$ cat config.mk
export PLATFORM = ihp-sg13g2
export DESIGN_NAME = ctrl_multiciclo
export DESIGN_NICKNAME = d
export VERILOG_FILES = /design/src/rtl/ctrl_multiciclo_pkg.sv /design/src/rtl/ctrl_multiciclo_decode.sv /design/src/rtl/ctrl_multiciclo.sv
export SDC_FILE = /design/constraint.sdc
export NUM_CORES = 1
export LEC_CHECK = 0
export BUFFER_PORTS_ARGS = -buffer_cell sg13g2_buf_2
export CAP_MARGIN = 20
export CORE_AREA = 35 35 98 101
export DETAILED_ROUTE_END_ITERATION = 12
export DIE_AREA = 0 0 133 136
export PLACE_DENSITY = 0.7
export REMOVE_ABC_BUFFERS = 1
export SYNTH_ARGS = -nofsm -noshare
export SYNTH_HDL_FRONTEND = slang
export SYNTH_SLANG_ARGS = --single-unit
$ cat constraint.sdc
create_clock -name CLK -period 2.15 [get_ports CLK]
set_clock_uncertainty 0.2 [all_clocks]
set_input_delay 0.1075 -clock CLK [delete_from_list [all_inputs] [get_ports CLK]]
set_output_delay 0.1075 -clock CLK [all_outputs]
set_load 0.1 [all_outputs]
$ cat src/rtl/ctrl_multiciclo_pkg.sv
// Shared types and encodings for the multicycle RISC-V control unit.
package ctrl_pkg;

    // FSM state codes, also exported on STATE for debug
    typedef enum logic [3:0] {
        FETCH     = 4'd0,
        DECODE    = 4'd1,
        EXEC_R    = 4'd2,
        EXEC_I    = 4'd3,
        WB_ALU    = 4'd4,
        MEM_ADDR  = 4'd5,
        MEM_READ  = 4'd6,
        WB_MEM    = 4'd7,
        MEM_WRITE = 4'd8,
        BRANCH    = 4'd9,
        BR_NT     = 4'd10,
        HALT      = 4'd11
    } state_e;

    // Instruction classes produced by the decoder
    typedef enum logic [3:0] {
        CLS_ADD  = 4'd0,
        CLS_SUB  = 4'd1,
        CLS_RBAD = 4'd2,   // R-type opcode with an unsupported FUNCT7
        CLS_ADDI = 4'd3,
        CLS_LD   = 4'd4,
        CLS_SD   = 4'd5,
        CLS_BEQ  = 4'd6,
        CLS_BNE  = 4'd7,
        CLS_ILL  = 4'd8
    } instr_cls_e;

    localparam logic [6:0] OP_R  = 7'b0110011;
    localparam logic [6:0] OP_I  = 7'b0010011;
    localparam logic [6:0] OP_LD = 7'b0000011;
    localparam logic [6:0] OP_SD = 7'b0100011;
    localparam logic [6:0] OP_BR = 7'b1100011;

    localparam logic [2:0] F3_ADDI = 3'b000;
    localparam logic [2:0] F3_DW   = 3'b011;
    localparam logic [2:0] F3_BEQ  = 3'b000;
    localparam logic [2:0] F3_BNE  = 3'b001;
    localparam logic [6:0] F7_ADD  = 7'b0000000;
    localparam logic [6:0] F7_SUB  = 7'b0100000;

    localparam logic [2:0] ALU_ADD = 3'b001;
    localparam logic [2:0] ALU_SUB = 3'b010;
    localparam logic [2:0] ALU_CMP = 3'b111;

    localparam logic [1:0] SRCB_B      = 2'b00;
    localparam logic [1:0] SRCB_FOUR   = 2'b01;
    localparam logic [1:0] SRCB_IMM    = 2'b10;
    localparam logic [1:0] SRCB_IMM_SH = 2'b11;

    // Bundle of every control output driven by the FSM
    typedef struct packed {
        logic       pc_write;
        logic       ir_write;
        logic       load_a;
        logic       load_b;
        logic       load_alu_out;
        logic       load_mdr;
        logic       reg_write;
        logic       dmem_rw;
        logic       alu_srca;
        logic [1:0] alu_srcb;
        logic [2:0] alu_sel;
        logic       mem_to_reg;
        logic       pc_src;
        logic       halted;
    } ctrl_out_t;

    // Overlay the PC <- PC+4 controls onto an output bundle
    function automatic ctrl_out_t with_pc_plus4(input ctrl_out_t o);
        ctrl_out_t r;
        r          = o;
        r.alu_srca = 1'b0;
        r.alu_srcb = SRCB_FOUR;
        r.alu_sel  = ALU_ADD;
        r.pc_src   = 1'b0;
        r.pc_write = 1'b1;
        return r;
    endfunction

endpackage

$ cat src/rtl/ctrl_multiciclo_decode.sv
// Combinational instruction classifier from the IR opcode/function fields.
module ctrl_decode
    import ctrl_pkg::*;
(
    input  logic [6:0] opcode_i,
    input  logic [2:0] funct3_i,
    input  logic [6:0] funct7_i,
    output instr_cls_e cls_o,
    output logic       illegal_o
);

    // Map the encoding onto one supported instruction class
    always_comb begin
        cls_o = CLS_ILL;
        case (opcode_i)
            OP_R: begin
                if (funct7_i == F7_ADD) begin
                    cls_o = CLS_ADD;
                end else if (funct7_i == F7_SUB) begin
                    cls_o = CLS_SUB;
                end else begin
                    cls_o = CLS_RBAD;
                end
            end
            OP_I: begin
                if (funct3_i == F3_ADDI) cls_o = CLS_ADDI;
                else                     cls_o = CLS_ILL;
            end
            OP_LD: begin
                if (funct3_i == F3_DW) cls_o = CLS_LD;
                else                   cls_o = CLS_ILL;
            end
            OP_SD: begin
                if (funct3_i == F3_DW) cls_o = CLS_SD;
                else                   cls_o = CLS_ILL;
            end
            OP_BR: begin
                if (funct3_i == F3_BEQ) begin
                    cls_o = CLS_BEQ;
                end else if (funct3_i == F3_BNE) begin
                    cls_o = CLS_BNE;
                end else begin
                    cls_o = CLS_ILL;
                end
            end
            default: cls_o = CLS_ILL;
        endcase
    end

    // Any encoding that cannot complete, including a bad R-type FUNCT7
    assign illegal_o = (cls_o == CLS_ILL) || (cls_o == CLS_RBAD);

endmodule

$ cat src/rtl/ctrl_multiciclo.sv
// Multicycle control FSM sequencing the 64-bit RISC-V datapath.
module ctrl_multiciclo
    import ctrl_pkg::*;
#(
    parameter int unsigned MEM_LAT = 1
)
(
    input  logic       CLK,
    input  logic       RESET,
    input  logic [6:0] OPCODE,
    input  logic [2:0] FUNCT3,
    input  logic [6:0] FUNCT7,
    input  logic       IGUAL,
    output logic       PC_WRITE,
    output logic       IR_WRITE,
    output logic       LOAD_A,
    output logic       LOAD_B,
    output logic       LOAD_ALU_OUT,
    output logic       LOAD_MDR,
    output logic       REG_WRITE,
    output logic       DMEM_RW,
    output logic       MEM32_WR,
    output logic       ALU_SRCA,
    output logic [1:0] ALU_SRCB,
    output logic [2:0] ALU_SEL,
    output logic       MEM_TO_REG,
    output logic       PC_SRC,
    output logic [3:0] STATE,
    output logic       HALTED
);

    localparam logic [3:0] CNT_LAST = 4'(MEM_LAT - 1);

    state_e     state_q, state_d;
    logic [3:0] cnt_q, cnt_d;
    logic       run_q, run_d;     // low from reset until the first edge after release
    instr_cls_e cls_s;
    logic       illegal_s;
    logic       cnt_last_s;
    logic       br_taken_s;
    ctrl_out_t  out_s;

    ctrl_decode u_decode (
        .opcode_i  (OPCODE),
        .funct3_i  (FUNCT3),
        .funct7_i  (FUNCT7),
        .cls_o     (cls_s),
        .illegal_o (illegal_s)
    );

    assign cnt_last_s = (cnt_q == CNT_LAST);
    assign br_taken_s = ((cls_s == CLS_BEQ) && IGUAL) || ((cls_s == CLS_BNE) && !IGUAL);

    // State register, memory wait counter and post-reset run flag
    always_ff @(posedge CLK or negedge RESET) begin
        if (!RESET) begin
            state_q <= FETCH;
            cnt_q   <= 4'd0;
            run_q   <= 1'b0;
        end else begin
            state_q <= state_d;
            cnt_q   <= cnt_d;
            run_q   <= run_d;
        end
    end

    // Next-state and wait-counter logic
    always_comb begin
        state_d = state_q;
        cnt_d   = 4'd0;
        run_d   = 1'b1;
        if (!run_q) begin
            state_d = FETCH;
        end else begin
            case (state_q)
                FETCH: begin
                    if (cnt_last_s) state_d = DECODE;
                    else            cnt_d   = cnt_q + 4'd1;
                end
                DECODE: begin
                    case (cls_s)
                        CLS_ADD, CLS_SUB, CLS_RBAD: state_d = EXEC_R;
                        CLS_ADDI:                   state_d = EXEC_I;
                        CLS_LD, CLS_SD:             state_d = MEM_ADDR;
                        CLS_BEQ, CLS_BNE:           state_d = BRANCH;
                        default:                    state_d = HALT;
                    endcase
                end
                EXEC_R: begin
                    if (illegal_s) state_d = HALT;
                    else           state_d = WB_ALU;
                end
                EXEC_I:   state_d = WB_ALU;
                WB_ALU:   state_d = FETCH;
                MEM_ADDR: begin
                    if (cls_s == CLS_LD)      state_d = MEM_READ;
                    else if (cls_s == CLS_SD) state_d = MEM_WRITE;
                    else                      state_d = HALT;
                end
                MEM_READ: begin
                    if (cnt_last_s) state_d = WB_MEM;
                    else            cnt_d   = cnt_q + 4'd1;
                end
                WB_MEM:    state_d = FETCH;
                MEM_WRITE: state_d = FETCH;
                BRANCH: begin
                    if (br_taken_s) state_d = FETCH;
                    else            state_d = BR_NT;
                end
                BR_NT:   state_d = FETCH;
                HALT:    state_d = HALT;
                default: state_d = HALT;
            endcase
        end
    end

    // Control outputs per state; branch PC load is Mealy on IGUAL
    always_comb begin
        out_s = '0;
        if (run_q) begin
            case (state_q)
                FETCH: out_s.ir_write = cnt_last_s;
                DECODE: begin
                    out_s.load_a       = 1'b1;
                    out_s.load_b       = 1'b1;
                    out_s.alu_srca     = 1'b0;
                    out_s.alu_srcb     = SRCB_IMM_SH;
                    out_s.alu_sel      = ALU_ADD;
                    out_s.load_alu_out = 1'b1;
                end
                EXEC_R: begin
                    if (!illegal_s) begin
                        out_s.alu_srca     = 1'b1;
                        out_s.alu_srcb     = SRCB_B;
                        out_s.alu_sel      = (cls_s == CLS_SUB) ? ALU_SUB : ALU_ADD;
                        out_s.load_alu_out = 1'b1;
                    end else begin
                        out_s = '0;
                    end
                end
                EXEC_I, MEM_ADDR: begin
                    out_s.alu_srca     = 1'b1;
                    out_s.alu_srcb     = SRCB_IMM;
                    out_s.alu_sel      = ALU_ADD;
                    out_s.load_alu_out = 1'b1;
                end
                WB_ALU: begin
                    out_s            = with_pc_plus4(out_s);
                    out_s.reg_write  = 1'b1;
                    out_s.mem_to_reg = 1'b0;
                end
                MEM_READ: out_s.load_mdr = cnt_last_s;
                WB_MEM: begin
                    out_s            = with_pc_plus4(out_s);
                    out_s.reg_write  = 1'b1;
                    out_s.mem_to_reg = 1'b1;
                end
                MEM_WRITE: begin
                    out_s         = with_pc_plus4(out_s);
                    out_s.dmem_rw = 1'b1;
                end
                BRANCH: begin
                    out_s.alu_srca = 1'b1;
                    out_s.alu_srcb = SRCB_B;
                    out_s.alu_sel  = ALU_CMP;
                    out_s.pc_write = br_taken_s;
                    out_s.pc_src   = br_taken_s;
                end
                BR_NT:   out_s        = with_pc_plus4(out_s);
                HALT:    out_s.halted = 1'b1;
                default: out_s        = '0;
            endcase
        end else begin
            out_s = '0;
        end
    end

    assign PC_WRITE     = out_s.pc_write;
    assign IR_WRITE     = out_s.ir_write;
    assign LOAD_A       = out_s.load_a;
    assign LOAD_B       = out_s.load_b;
    assign LOAD_ALU_OUT = out_s.load_alu_out;
    assign LOAD_MDR     = out_s.load_mdr;
    assign REG_WRITE    = out_s.reg_write;
    assign DMEM_RW      = out_s.dmem_rw;
    assign MEM32_WR     = 1'b0;
    assign ALU_SRCA     = out_s.alu_srca;
    assign ALU_SRCB     = out_s.alu_srcb;
    assign ALU_SEL      = out_s.alu_sel;
    assign MEM_TO_REG   = out_s.mem_to_reg;
    assign PC_SRC       = out_s.pc_src;
    assign STATE        = state_q;
    assign HALTED       = out_s.halted;

endmodule
======== Word level (Yosys, flattened, before mapping) ========
Memory sizes are Yosys's and may differ from the RTL's.
Cells that the tools add are included.
word-level totals
  bits in registers ....................... 9
  ROM bits ................................ 32
  memories ................................ 1
memory list
  memory           depth  bits a word  read ports  clocked after Yosys merged registers in  write ports  line                   text
  (no name shown)  8      4            1           0                                        0            ctrl_multiciclo.sv:81  case (cls_s)
cells by class
  add/sub/neg operators ................... 1
  equal/unequal tests ..................... 28
  mux-type cells .......................... 34
  reductions and logical operators ........ 15
operators with widths
  cell                                           count
  two-way mux 4 bit                              16
  == test 4 x 3 -> 1 bit, second input constant  8
  one-hot mux 4 bit (8 select lines)             1
  one-hot mux 6 bit (5 select lines)             1
  == test 7 x 6 -> 1 bit, second input constant  3
  == test 4 bit, second input constant           5
  one-hot mux 4 bit (5 select lines)             1
  two-way mux 17 bit                             1
  == test 4 x 2 -> 1 bit, second input constant  3
  == test 4 x 1 -> 1 bit, second input constant  2
  zero test 4 bit                                2
  two-way mux 2 bit                              4
  == test 7 x 2 -> 1 bit, second input constant  1
  == test 7 x 5 -> 1 bit, second input constant  1
  == test 7 bit, second input constant           1
  zero test 7 bit                                1
  two-way mux 1 bit                              6
  two-way mux 6 bit                              1
  inequality test 3 bit, second input constant   2
  OR reduction 2 bit                             3
  adder 4 x 1 -> 4 bit, second input constant    1
  one-hot mux 1 bit (2 select lines)             2
  one-hot mux 2 bit (2 select lines)             1
  OR reduction 4 bit                             1
  8 further kinds                                10

======== Depth between registers and ports, before layout ========
Gate-level depths: netlist of the first run.
  depth in word-level cells ............... 10
  mapped depth ............................ 7
  depth with buffers taken out ............ 6

======== Modules after synthesis ========
From an unflattened synthesis of the first run, not the netlist that was laid out.
unflattened totals
  cells, all modules ...................... 158
  area, all modules ....................... 1,835.9 µm²
modules (own cells, without submodules)
  module           times used  cells each  area an instance (µm²)
  ctrl_multiciclo  1           127         1,525.8
  ctrl_decode      1           31          310.2

======== Worst setup path before layout of the first run ========
Ideal clock, no wire load.
  kind .................................... reg-to-output
  start ................................... register state_q[0] (netlist: STATE[0])
  end ..................................... output LOAD_ALU_OUT
  arrival time ............................ 1.903 ns
  required time ........................... 1.842 ns
  path slack .............................. -0.061 ns
  stages on the path, launching flop included .. 5
  cell sequence ........................... dfrbpq_1 buf_2 nand3b_1 a21oi_1 nand2b_1
between the ends
  longest elaborated chain between the ends .. 4
  elaborated cells on any way between the ends .. 7
  classes of those cells .................. 4 x eq/ne; 2 x mux; 1 x reduce/logical
RTL lines
  what                                            line                    text
  from (decl)                                     ctrl_multiciclo.sv:34   state_e state_q, state_d;
  from (signal assigned)                          ctrl_multiciclo.sv:61   state_q <= state_d;
  == test 4 x 2 -> 1 bit (tied with other cells)  ctrl_multiciclo.sv:121  case (state_q)
  OR reduction 3 bit (no source line)             --
  one-hot mux 1 bit (2 select lines) (*)          ctrl_multiciclo.sv:121
  two-way mux 17 bit (*)                          ctrl_multiciclo.sv:120  if (run_q) begin
  to (decl)                                       ctrl_multiciclo.sv:18   output logic LOAD_ALU_OUT,
Every way passes the cells marked *; elsewhere a longest branch is shown, timed or not.

======== Worst setup path in the final report of the first run ========
  start ................................... register state_q[0] (netlist: STATE[0])
  end ..................................... output ALU_SRCA
between the ends
  longest elaborated chain between the ends .. 4
  elaborated cells on any way between the ends .. 13
  classes of those cells .................. 9 x eq/ne; 2 x mux; 2 x reduce/logical
RTL lines
  what                                                                       line                    text
  == test 4 bit (tied with other cells)                                      ctrl_multiciclo.sv:121
  OR reduction 4 bit (no source line) or OR reduction 2 bit (tied branches)  --
  one-hot mux 6 bit (5 select lines) (*)                                     ctrl_multiciclo.sv:121
  two-way mux 17 bit (*)                                                     ctrl_multiciclo.sv:120
  to (decl)                                                                  ctrl_multiciclo.sv:23   output logic ALU_SRCA,
Marks and branches as above.

==> results of run 1 <==
[stage by stage]
| step | util [%] | hold WS (ns) | setup slack, ns | TNS (ns) |
|---|---|---|---|---|
| after floorplan | - | 0.00451 | -0.0217 | -0.0217 |
| after global placement | 53.9 | 0.0899 | 0.565 | 0 |
| after detailed placement | 53.9 | 0.0867 | 0.508 | 0 |
| after CTS | 55.2 | 0.130 | 0.366 | 0 |
| after global routing | 55.2 | 0.147 | 0.225 | 0 |
| final | 55.2 | 0.127 | 0.381 | 0 |
[per-layer routing]
layer / GRT usage (%) / routed length (um) / up-vias
Metal1: - / - / 582
Metal2: 9.51 / 2690 / 535
Metal3: 6.37 / 2410 / 16
Metal4: 0 / 70 / 0
Metal5: 0 / 0 / -
[logic make-up (layout without fill, tap and decap cells)]
logic type             count (synthesis)  in the layout  share of synthesized area [%]
AND/OR/NAND/NOR                       85             85                           46.6
other                                  2              2                          0.856
AO/OA/AOI/OAI                         25             25                           15.7
XOR/XNOR                               5              5                           4.28
buffers and inverters                 14             60                           6.52
flip-flops                             9              9                           26.0
[synth_stat cells (all sizes together) (5+ instances only)]
cell     n
nor2    18
nand2   15
dfrbpq   9
a21oi    8
and2     8
nor3     8
buf      7
inv      7
o21ai    7
or3      7
a221oi   5
nand2b   5
or2      5
[worst paths after layout]
kind	start	endpoint	cells past startpoint
min in group asynchronous	RESET	STATE[2]	2
worst max-delay path	STATE[0]	ALU_SRCA	7
worst min register to register	cnt_q[0]	cnt_q[0]	1
worst min-delay path	OPCODE[5]	STATE[3]	5
max in group asynchronous	RESET	cnt_q[3]	3
worst max register to register	STATE[2]	STATE[2]	7
[layout make-up]
class                           count  area [um2]
Clock buffer                        3        27.2
Clock inverter                      1        5.44
Fill cell                         241        1710
Inverter                            7        41.7
Multi-Input combinational cell    115        1130
Sequential cell                     9         441
Tie cell                            2        14.5
Timing Repair Buffer               49         437
[state kept, by name, summed over array words and instances, names as in the netlist]
| name | flops |
|---|---|
| STATE | 4 |
| cnt_q | 4 |
| run_q | 1 |
[where the power goes]
| group | switching, W | internal, W |
|---|---|---|
| logic | 0.000596 | 0.000188 |
| clock network | 0.0000321 | 0.0000290 |
| registers | 0.0000274 | 0.000267 |
[worst max-delay path: stages (launching register included)]
cell      delay (ns)
dfrbpq_1        0.25
buf_1           0.19
inv_1           0.12
nor2_1          0.20
a221oi_1        0.15
o21ai_1         0.07
and2_1          0.11
buf_2           0.21
==> results by group, run 1 <==
Run status
  • Status: finished, final reports clean

Clock tree
  • H-tree depth: 1
  • CTS tree: built
  • Worst-path clk slew: 0.05 ns
  • Clock root buffer: buf_2
  • Clock Tree Buf Depth: 2
  • Hold Buf Count CTS: 1
  • Worst-Skew Late Latency: 0.15 ns
  • Post-CTS setup buffer count: 0
  • Clk sink count: 9
  • Num CTS Buffers: 3
  • Cts repair resizes: 0

Finish
  • Ant. Diodes: 0
  • Fin nets: 207
  • Non-filler cells, final: 186
  • Commonest non-fill, non-tap cell in the layout: buf_2
  • Commonest non-fill, non-tap cells in the layout: 43 x buf_2, 17 x nor2_1, 14 x nand2_1
  • Share of layout cells above drive strength 1: 25.3%
  • Design area: 2100 um2
  • Synthesis-to-finish area growth: 23.6%

Synth
  • Top_reg_cell synth: dfrbpq_1
  • Top cell type's share of synthesized area: 26.0%
  • Sequential fraction of the synthesis area: 26.0%
  • Netlist cell types: 31
  • Yosys reg bits: 9
  • Synth top area cells: dfrbpq_1 26%, nor2_1 7.3%, nand2_1 6.0%
  • Syn Area/Cell: 12.1 um2
  • Post-synth top area cell: dfrbpq_1
  • Syn Inst Count: 140
  • Warnings, synthesis: 1
  • Syn Std Cell Area: 1700 um2

Route
  • Vias post-DR: 1133
  • Drt drc: 0
  • DR iter-0 viols: 90
  • Final ANT Viol Nets: 0
  • Vias per std cell: 6.09
  • DR WL/cell: 27.8 um
  • DRT Wirelength: 5170 um
  • DR pass1 iterations: 4

Timing
  • RSZ-0062 raised after global routing: no
  • Max Slew Vio Count: 0
  • Slew HR: 82.4%
  • Highest Clock Rate: 565 MHz
  • Hold Vio Cnt, Final: 0
  • Max-fanout violation count: 0
  • Worst Tran Pin Value: 0.442 ns
  • Final Critical Period: 1.77 ns
  • Tcrit/Tclk final: 82.3%
  • Final setup fails: 0

Critical path
  • CP Launch Type: flip-flop
  • CP Max Fanout: 8
  • Required @ worst endpoint: 1.84 ns
  • Crit. End Element: output pin
  • WS Path Type: reg2out
  • Reg2reg setup slack: 0.51 ns
  • Crit path DAT: 1.46 ns

Hold path
  • Worst hold-check path type: in2reg

Global route
  • Largest net degree at the start of global routing: 9
  • Vias in the first global route: 1160
  • Initial antenna violation count: 0
  • First-pass GRT wire length: 7770 um
  • Aggregate global routing overflow: 0
  • GRT Total Usage: 3.88%

Power and ir drop
  • Leak: 112 nW
  • Total power: 0.00114 W
  • Pwr dens: 543 nW/um2
  • Peak supply drop: 3.51 mV

Placed design
  • PortBufs: 40
  • Placed Instances: 181
  • DP HPWL: 4600 um
  • Placement Cell Area: 2050 um2
  • GPL Wtd Cong: 0.541

Flow run
  • Maxcap violations: 0

Floorplanning
  • Taps Inserted: 0
  • Core Area: 3800 um2
  • Die width: 133 um
  • Die area: 18100 um2
  • Starting Density: 44.6%
  • Die H: 136 um
  • Rows: 16
  • IO Count: 42
Note: power is estimated with default switching activity, not from simulation.
==> run 2, diff against run 1 <==
- PLACE_DENSITY: 0.7 -> 0.73
- clock period: 2.15 -> 1.5 ns (I/O delays scaled with it)
==> run 2 against run 1 <==
  * Register-to-register slack got worse by 0.31 ns
  * Wire length increased by 0.64%
  * Die area unchanged
  * Cell area increased by 11%
  * Total power increased by 57%
  * Setup slack got worse by 0.30 ns
  * Global-route usage about the same
  * Clock power increased by 62%
  * Critical endpoint is now LOAD_MDR
  * Highest routed layer unchanged
==> results by group, run 2 (synthesis gave the netlist of run 1 again) <==
Placed design
  • GPL Wtd Cong: 0.528
  • Placement Cell Area: 2200 um2
  • DP HPWL: 4460 um
  • PortBufs: 40
  • Worst slack, placed: 0.0860 ns

Flow run
  • Maxcap violations: 0

Critical path
  • Crit path DAT: 1.14 ns
  • Required @ worst endpoint: 1.22 ns
  • Critical Path Slowest Stage Cell: dfrbpq_1
  • CP Max Fanout: 5
  • WS Path Type: reg2out
  • Max stage delay on crit path: 0.23 ns
  • Crit. End Element: output pin
  • RR Startpoint: STATE[0]
  • CP Launch Type: flip-flop
  • R2R cell count: 5
  • R2R Path End: STATE[2]
  • Reg2reg setup slack: 0.20 ns
  • CP Cell Sequence: nor4_1 > buf_1 > and4_1 > buf_2

Clock tree
  • CTS tree: built
  • Num CTS Buffers: 3
  • Worst-Skew Late Latency: 0.17 ns
  • Clock Tree Buf Depth: 2
  • Clk sink count: 9
  • H-tree depth: 1
  • Clock root buffer: buf_2
  • Worst-path clk slew: 0.06 ns

Global route
  • Largest net degree at the start of global routing: 9
  • GRT Total Usage: 3.84%
  • First-pass GRT wire length: 7700 um
  • Vias in the first global route: 1113
  • Aggregate global routing overflow: 0
  • Initial antenna violation count: 0

Floorplanning
  • Die width: 133 um
  • Die H: 136 um
  • Taps Inserted: 0
  • IO Count: 42
  • Core Area: 3800 um2
  • Rows: 16
  • Die area: 18100 um2
  • Starting Density: 44.6%

Finish
  • Fin nets: 212
  • Synthesis-to-finish area growth: 37.8%
  • Filler Cell Count: 224
  • Ant. Diodes: 0
  • Multi-input logic area: 1150 um2
  • Commonest non-fill, non-tap cell in the layout: buf_2
  • Share of layout cells above drive strength 1: 31.4%
  • Final core utilization: 61.5%
  • Design area: 2340 um2
  • Commonest non-fill, non-tap cells in the layout: 37 x buf_2, 17 x nor2_1, 12 x nand2_1
  • FF+latch area: 448 um2

Route
  • DR pass1 iterations: 4
  • Vias per std cell: 5.90
  • DRT Wirelength: 5200 um
  • Final ANT Viol Nets: 0
  • Vias post-DR: 1127
  • DR WL/cell: 27.2 um
  • DR iter-0 viols: 57
  • Drt drc: 0

Timing
  • Max-fanout violation count: 0
  • Max Slew Vio Count: 0
  • Final setup fails: 0
  • Worst Tran Pin Value: 0.238 ns
  • Tcrit/Tclk final: 94.4%
  • Highest Clock Rate: 706 MHz
  • RSZ-0062 raised after global routing: no
  • Final worst slack: 0.0841 ns
  • Worst-case hold slack: 0.0685 ns
  • Hold Vio Cnt, Final: 0
  • Slew HR: 90.5%
  • Final Critical Period: 1.42 ns

Power and ir drop
  • Leak: 105 nW
  • Clock network power share: 5.6%
  • Switching pwr: 0.000959 W
  • Pwr dens: 765 nW/um2
  • Gate power share: 69.6%
  • Switching share of total power: 53.7%
  • Seq pwr share: 24.8%
  • Pint: 0.000828 W
  • Peak supply drop: 5.89 mV

Hold path
  • Worst Hold End: STATE[3]
  • Hold Startpoint: OPCODE[5]
  • Worst hold stages: 5
  • Worst hold-check path type: in2reg

Run status
  • Status: finished, final reports clean
-- run 2: cell types whose count changed in the layout (fill, tap and decap cells not counted), sizes merged --
cell / previous run / this run
buf: 51 / 56
-- run 2: final cells by class --
type / count / area share [%]
multi-input cells: 115 / 49.2
repair buffers: 54 / 27.8
flip-flops and latches: 9 / 19.2
inverters: 7 / 1.79
clock buffers: 3 / 1.16
tie cells: 2 / 0.621
clock inverters: 1 / 0.233
-- run 2: what timing repair did --
item	4_1_cts	5_1_grt
setup buffers	0	2
pin swaps	0	2
cloned	0	0
endpoints found under the setup margin	1	7
hold endpoints to repair	4	0
hold buffers	1	0
resized for setup	1	15
-- run 2: metal layers --
layer | vias to the layer above | GRT usage, % | wire [um]
Metal3 | 26 | 6.00 | 2270
Metal1 | 591 | - | -
Metal2 | 510 | 9.79 | 2810
Metal4 | 0 | 0 | 123
Metal5 | - | 0 | 0
-- run 2: worst max-delay path: cells and delay by family (launching register included) --
family | cells | cell delay, ns
buffers and inverters | 2 | 0.38
DFF | 1 | 0.23
and+or+nand+nor | 2 | 0.35
-- run 2: how the worst max path moves through the flow --
stage                     startpoint           end  slack (ns)  cells after the start
after floorplan             STATE[0]  LOAD_ALU_OUT       -0.64                      3
after global placement     FUNCT3[1]    ALU_SEL[0]        0.10                      8
after detailed placement   FUNCT3[1]  LOAD_ALU_OUT        0.09                      8
after CTS                   STATE[0]    ALU_SEL[0]       0.003                      6
after global routing        STATE[3]      ALU_SRCA       0.003                      7
final                       cnt_q[0]      LOAD_MDR        0.08                      4
-- run 2: stage by stage --
stage / TNS (ns) / std cells / power, W
2_1_floorplan: -5.08 / 133 / 0.00127
3_3_place_gp: 0 / 184 / 0.00163
3_5_place_dp: 0 / 184 / 0.00164
4_1_cts: 0 / 189 / 0.00175
5_1_grt: 0 / 191 / 0.00187
6_report: 0 / 191 / 0.00179
-- run 2: power groups by stage --
stage | clock [W] | combinational, W | sequential (W)
after global placement | 0 | 0.00119 | 0.000435
after detailed placement | 0 | 0.00120 | 0.000436
after CTS | 0.000101 | 0.00122 | 0.000429
after floorplan | 0 | 0.000677 | 0.000598
after global routing | 0.000110 | 0.00131 | 0.000451
final | 0.0000992 | 0.00124 | 0.000444
==> run 3, diff against run 2 <==
- CORE_AREA: 35 35 98 101 -> not set
- CORE_ASPECT_RATIO: not set -> 1.1
- CORE_MARGIN: not set -> 35
- CORE_UTILIZATION: not set -> 26
- DIE_AREA: 0 0 133 136 -> not set
- PLACE_DENSITY: 0.73 -> 0.47
==> run 3 against run 2 <==
  * Utilization is 21 points lower
  * First-iteration DRC count decreased by 47%
  * Hold slack improved by 0.0063 ns
  * Combinational power rose by 8%
  * Critical path depth up 5
  * Sequential share of layout area shrank 1.2 points
  * Global-route usage fell by 0.75 points
  * Register-to-register slack got worse by 0.07 ns
  * Clock power increased by 26%
  * Non-clock buffer count up 3
  * Flip-flop and latch count stayed put
  * Critical path type is now in2out
  * Highest routed layer unchanged
==> results by group, run 3 (synthesis gave the netlist of run 1 again) <==
Floorplanning
  • Core Area: 6100 um2
  • Rows: 21
  • Die width: 147 um
  • IO Count: 42
  • Starting Density: 27.8%
  • Die area: 22700 um2
  • Die H: 155 um
  • Taps Inserted: 0

Hold path
  • Worst hold-check path type: in2reg
  • Worst hold stages: 5

Critical path
  • CP Max Fanout: 5
  • Crit. End Element: output pin
  • Cell count along the critical path: 9
  • WS Path Type: in2out
  • Critical Path Slowest Stage Cell: a221oi_1
  • CP Cell Sequence: buf_2 > nand3b_1 > or2_1 > a221oi_1 > buf_1 > nand2_1 > o21ai_1 > and2_1 > buf_16
  • Max stage delay on crit path: 0.21 ns
  • Buffers & Inverters on Critical Path: 3
  • Kind of cell adding the most delay to the critical path: simple AND/OR/NAND/NOR gates
  • R2R cell count: 6
  • Required @ worst endpoint: 1.22 ns
  • CP Launch Type: input port
  • Crit path DAT: 1.18 ns

Route
  • DR WL/cell: 28.1 um
  • Vias per std cell: 5.88
  • Drt drc: 0
  • Final ANT Viol Nets: 0
  • Vias post-DR: 1140
  • DR iter-0 viols: 30
  • DR pass1 iterations: 4
  • DRT Wirelength: 5450 um

Timing
  • Slew HR: 90.8%
  • Total Neg Setup Slack: 0 ns
  • Final setup fails: 0
  • Tcrit/Tclk final: 96.9%
  • Worst Tran Pin Value: 0.230 ns
  • Max-fanout violation count: 0
  • Max Slew Vio Count: 0
  • Highest Clock Rate: 688 MHz
  • RSZ-0062 raised after global routing: yes
  • Hold Vio Cnt, Final: 0
  • Worst-case hold slack: 0.0749 ns
  • Final Critical Period: 1.45 ns

Placed design
  • GPL Wtd Cong: 0.562
  • PortBufs: 40
  • DP HPWL: 4760 um

Finish
  • Commonest non-fill, non-tap cells in the layout: 32 x buf_2, 15 x nor2_1, 13 x nand2_1, 13 x buf_1
  • Fin nets: 215
  • Commonest non-fill, non-tap cell in the layout: buf_2
  • Ant. Diodes: 0
  • Share of layout cells above drive strength 1: 29.4%
  • Synthesis-to-finish area growth: 45.9%

Clock tree
  • Clock root buffer: buf_4
  • CTS tree: built
  • Worst-path clk slew: 0.04 ns
  • Worst-Skew Late Latency: 0.16 ns
  • Post-CTS setup buffer count: 0
  • Clk sink count: 9
  • Clock Tree Buf Depth: 2
  • Num CTS Buffers: 3
  • H-tree depth: 1

Flow run
  • Maxcap violations: 0

Power and ir drop
  • Peak supply drop: 4.40 mV
  • Pwr dens: 769 nW/um2
  • Leak: 239 nW

Global route
  • First-pass GRT wire length: 8010 um
  • Largest net degree at the start of global routing: 9
  • Aggregate global routing overflow: 0
  • Vias in the first global route: 1153
  • GRT Total Usage: 3.09%
  • Initial antenna violation count: 0

Run status
  • Status: finished, final reports clean
run 3: changes by cell type in the layout (fill, tap and decap cells not counted), sizes merged:
cell	delta
buf	+3
run 3: layer usage:
layer / GRT usage, % / share of wire, % / vias up / routed length (um)
Metal1: - / - / 600 / -
Metal2: 6.87 / 49 / 520 / 2650
Metal3: 5.59 / 49 / 20 / 2670
Metal4: 0 / 2.4 / 0 / 132
Metal5: 0 / 0 / - / 0
run 3: path summary, 6_finish.rpt:
check / startpoint / end / slack [ns]
setup / recovery: OPCODE[5] / ALU_SRCA / 0.05
hold / removal: OPCODE[5] / STATE[3] / 0.07
min in group asynchronous: RESET / cnt_q[3] / 0.27
hold reg to reg: cnt_q[0] / cnt_q[0] / 0.12
max in group asynchronous: RESET / STATE[1] / 0.61
setup reg to reg: STATE[2] / STATE[1] / 0.13
run 3: report_power, final:
part           switching (W)  internal [W]
clock              0.0000495     0.0000751
combinational       0.000879      0.000459
sequential         0.0000496      0.000390
run 3: repair_timing:
action,in CTS,in global routing
gates resized for setup,4,8
pin swaps,0,2
hold buffers,1,0
setup endpoints to repair,3,7
hold endpoints to repair,3,0
run 3: through the flow:
step                      area, um2  instances  worst slack [ns]  util, %  total power, W
after detailed placement       2370        189            0.0521     38.8         0.00174
after floorplan                1630        133            -0.639        -         0.00127
after global placement         2370        189            0.0674     38.8         0.00174
after CTS                      2450        194           0.00152     40.1         0.00188
after global routing           2470        194           -0.0281     40.6         0.00199
final                          2470        194            0.0461     40.6         0.00190
run 3: worst reg2reg max path, stage delays in order (launching register included):
cell,delay [ns]
dfrbpq_1,0.27
inv_2,0.12
nand2_2,0.06
nand4_1,0.17
buf_1,0.16
or3_1,0.19
a22oi_1,0.08
run 3: final cells by class:
type	instances	area (um2)
clock buffer	3	43.5
clock inverter	1	5.44
fill	420	3620
inverter	7	41.7
multi-input combinational	115	1150
sequential	9	445
tie	2	14.5
timing repair buffer	57	773
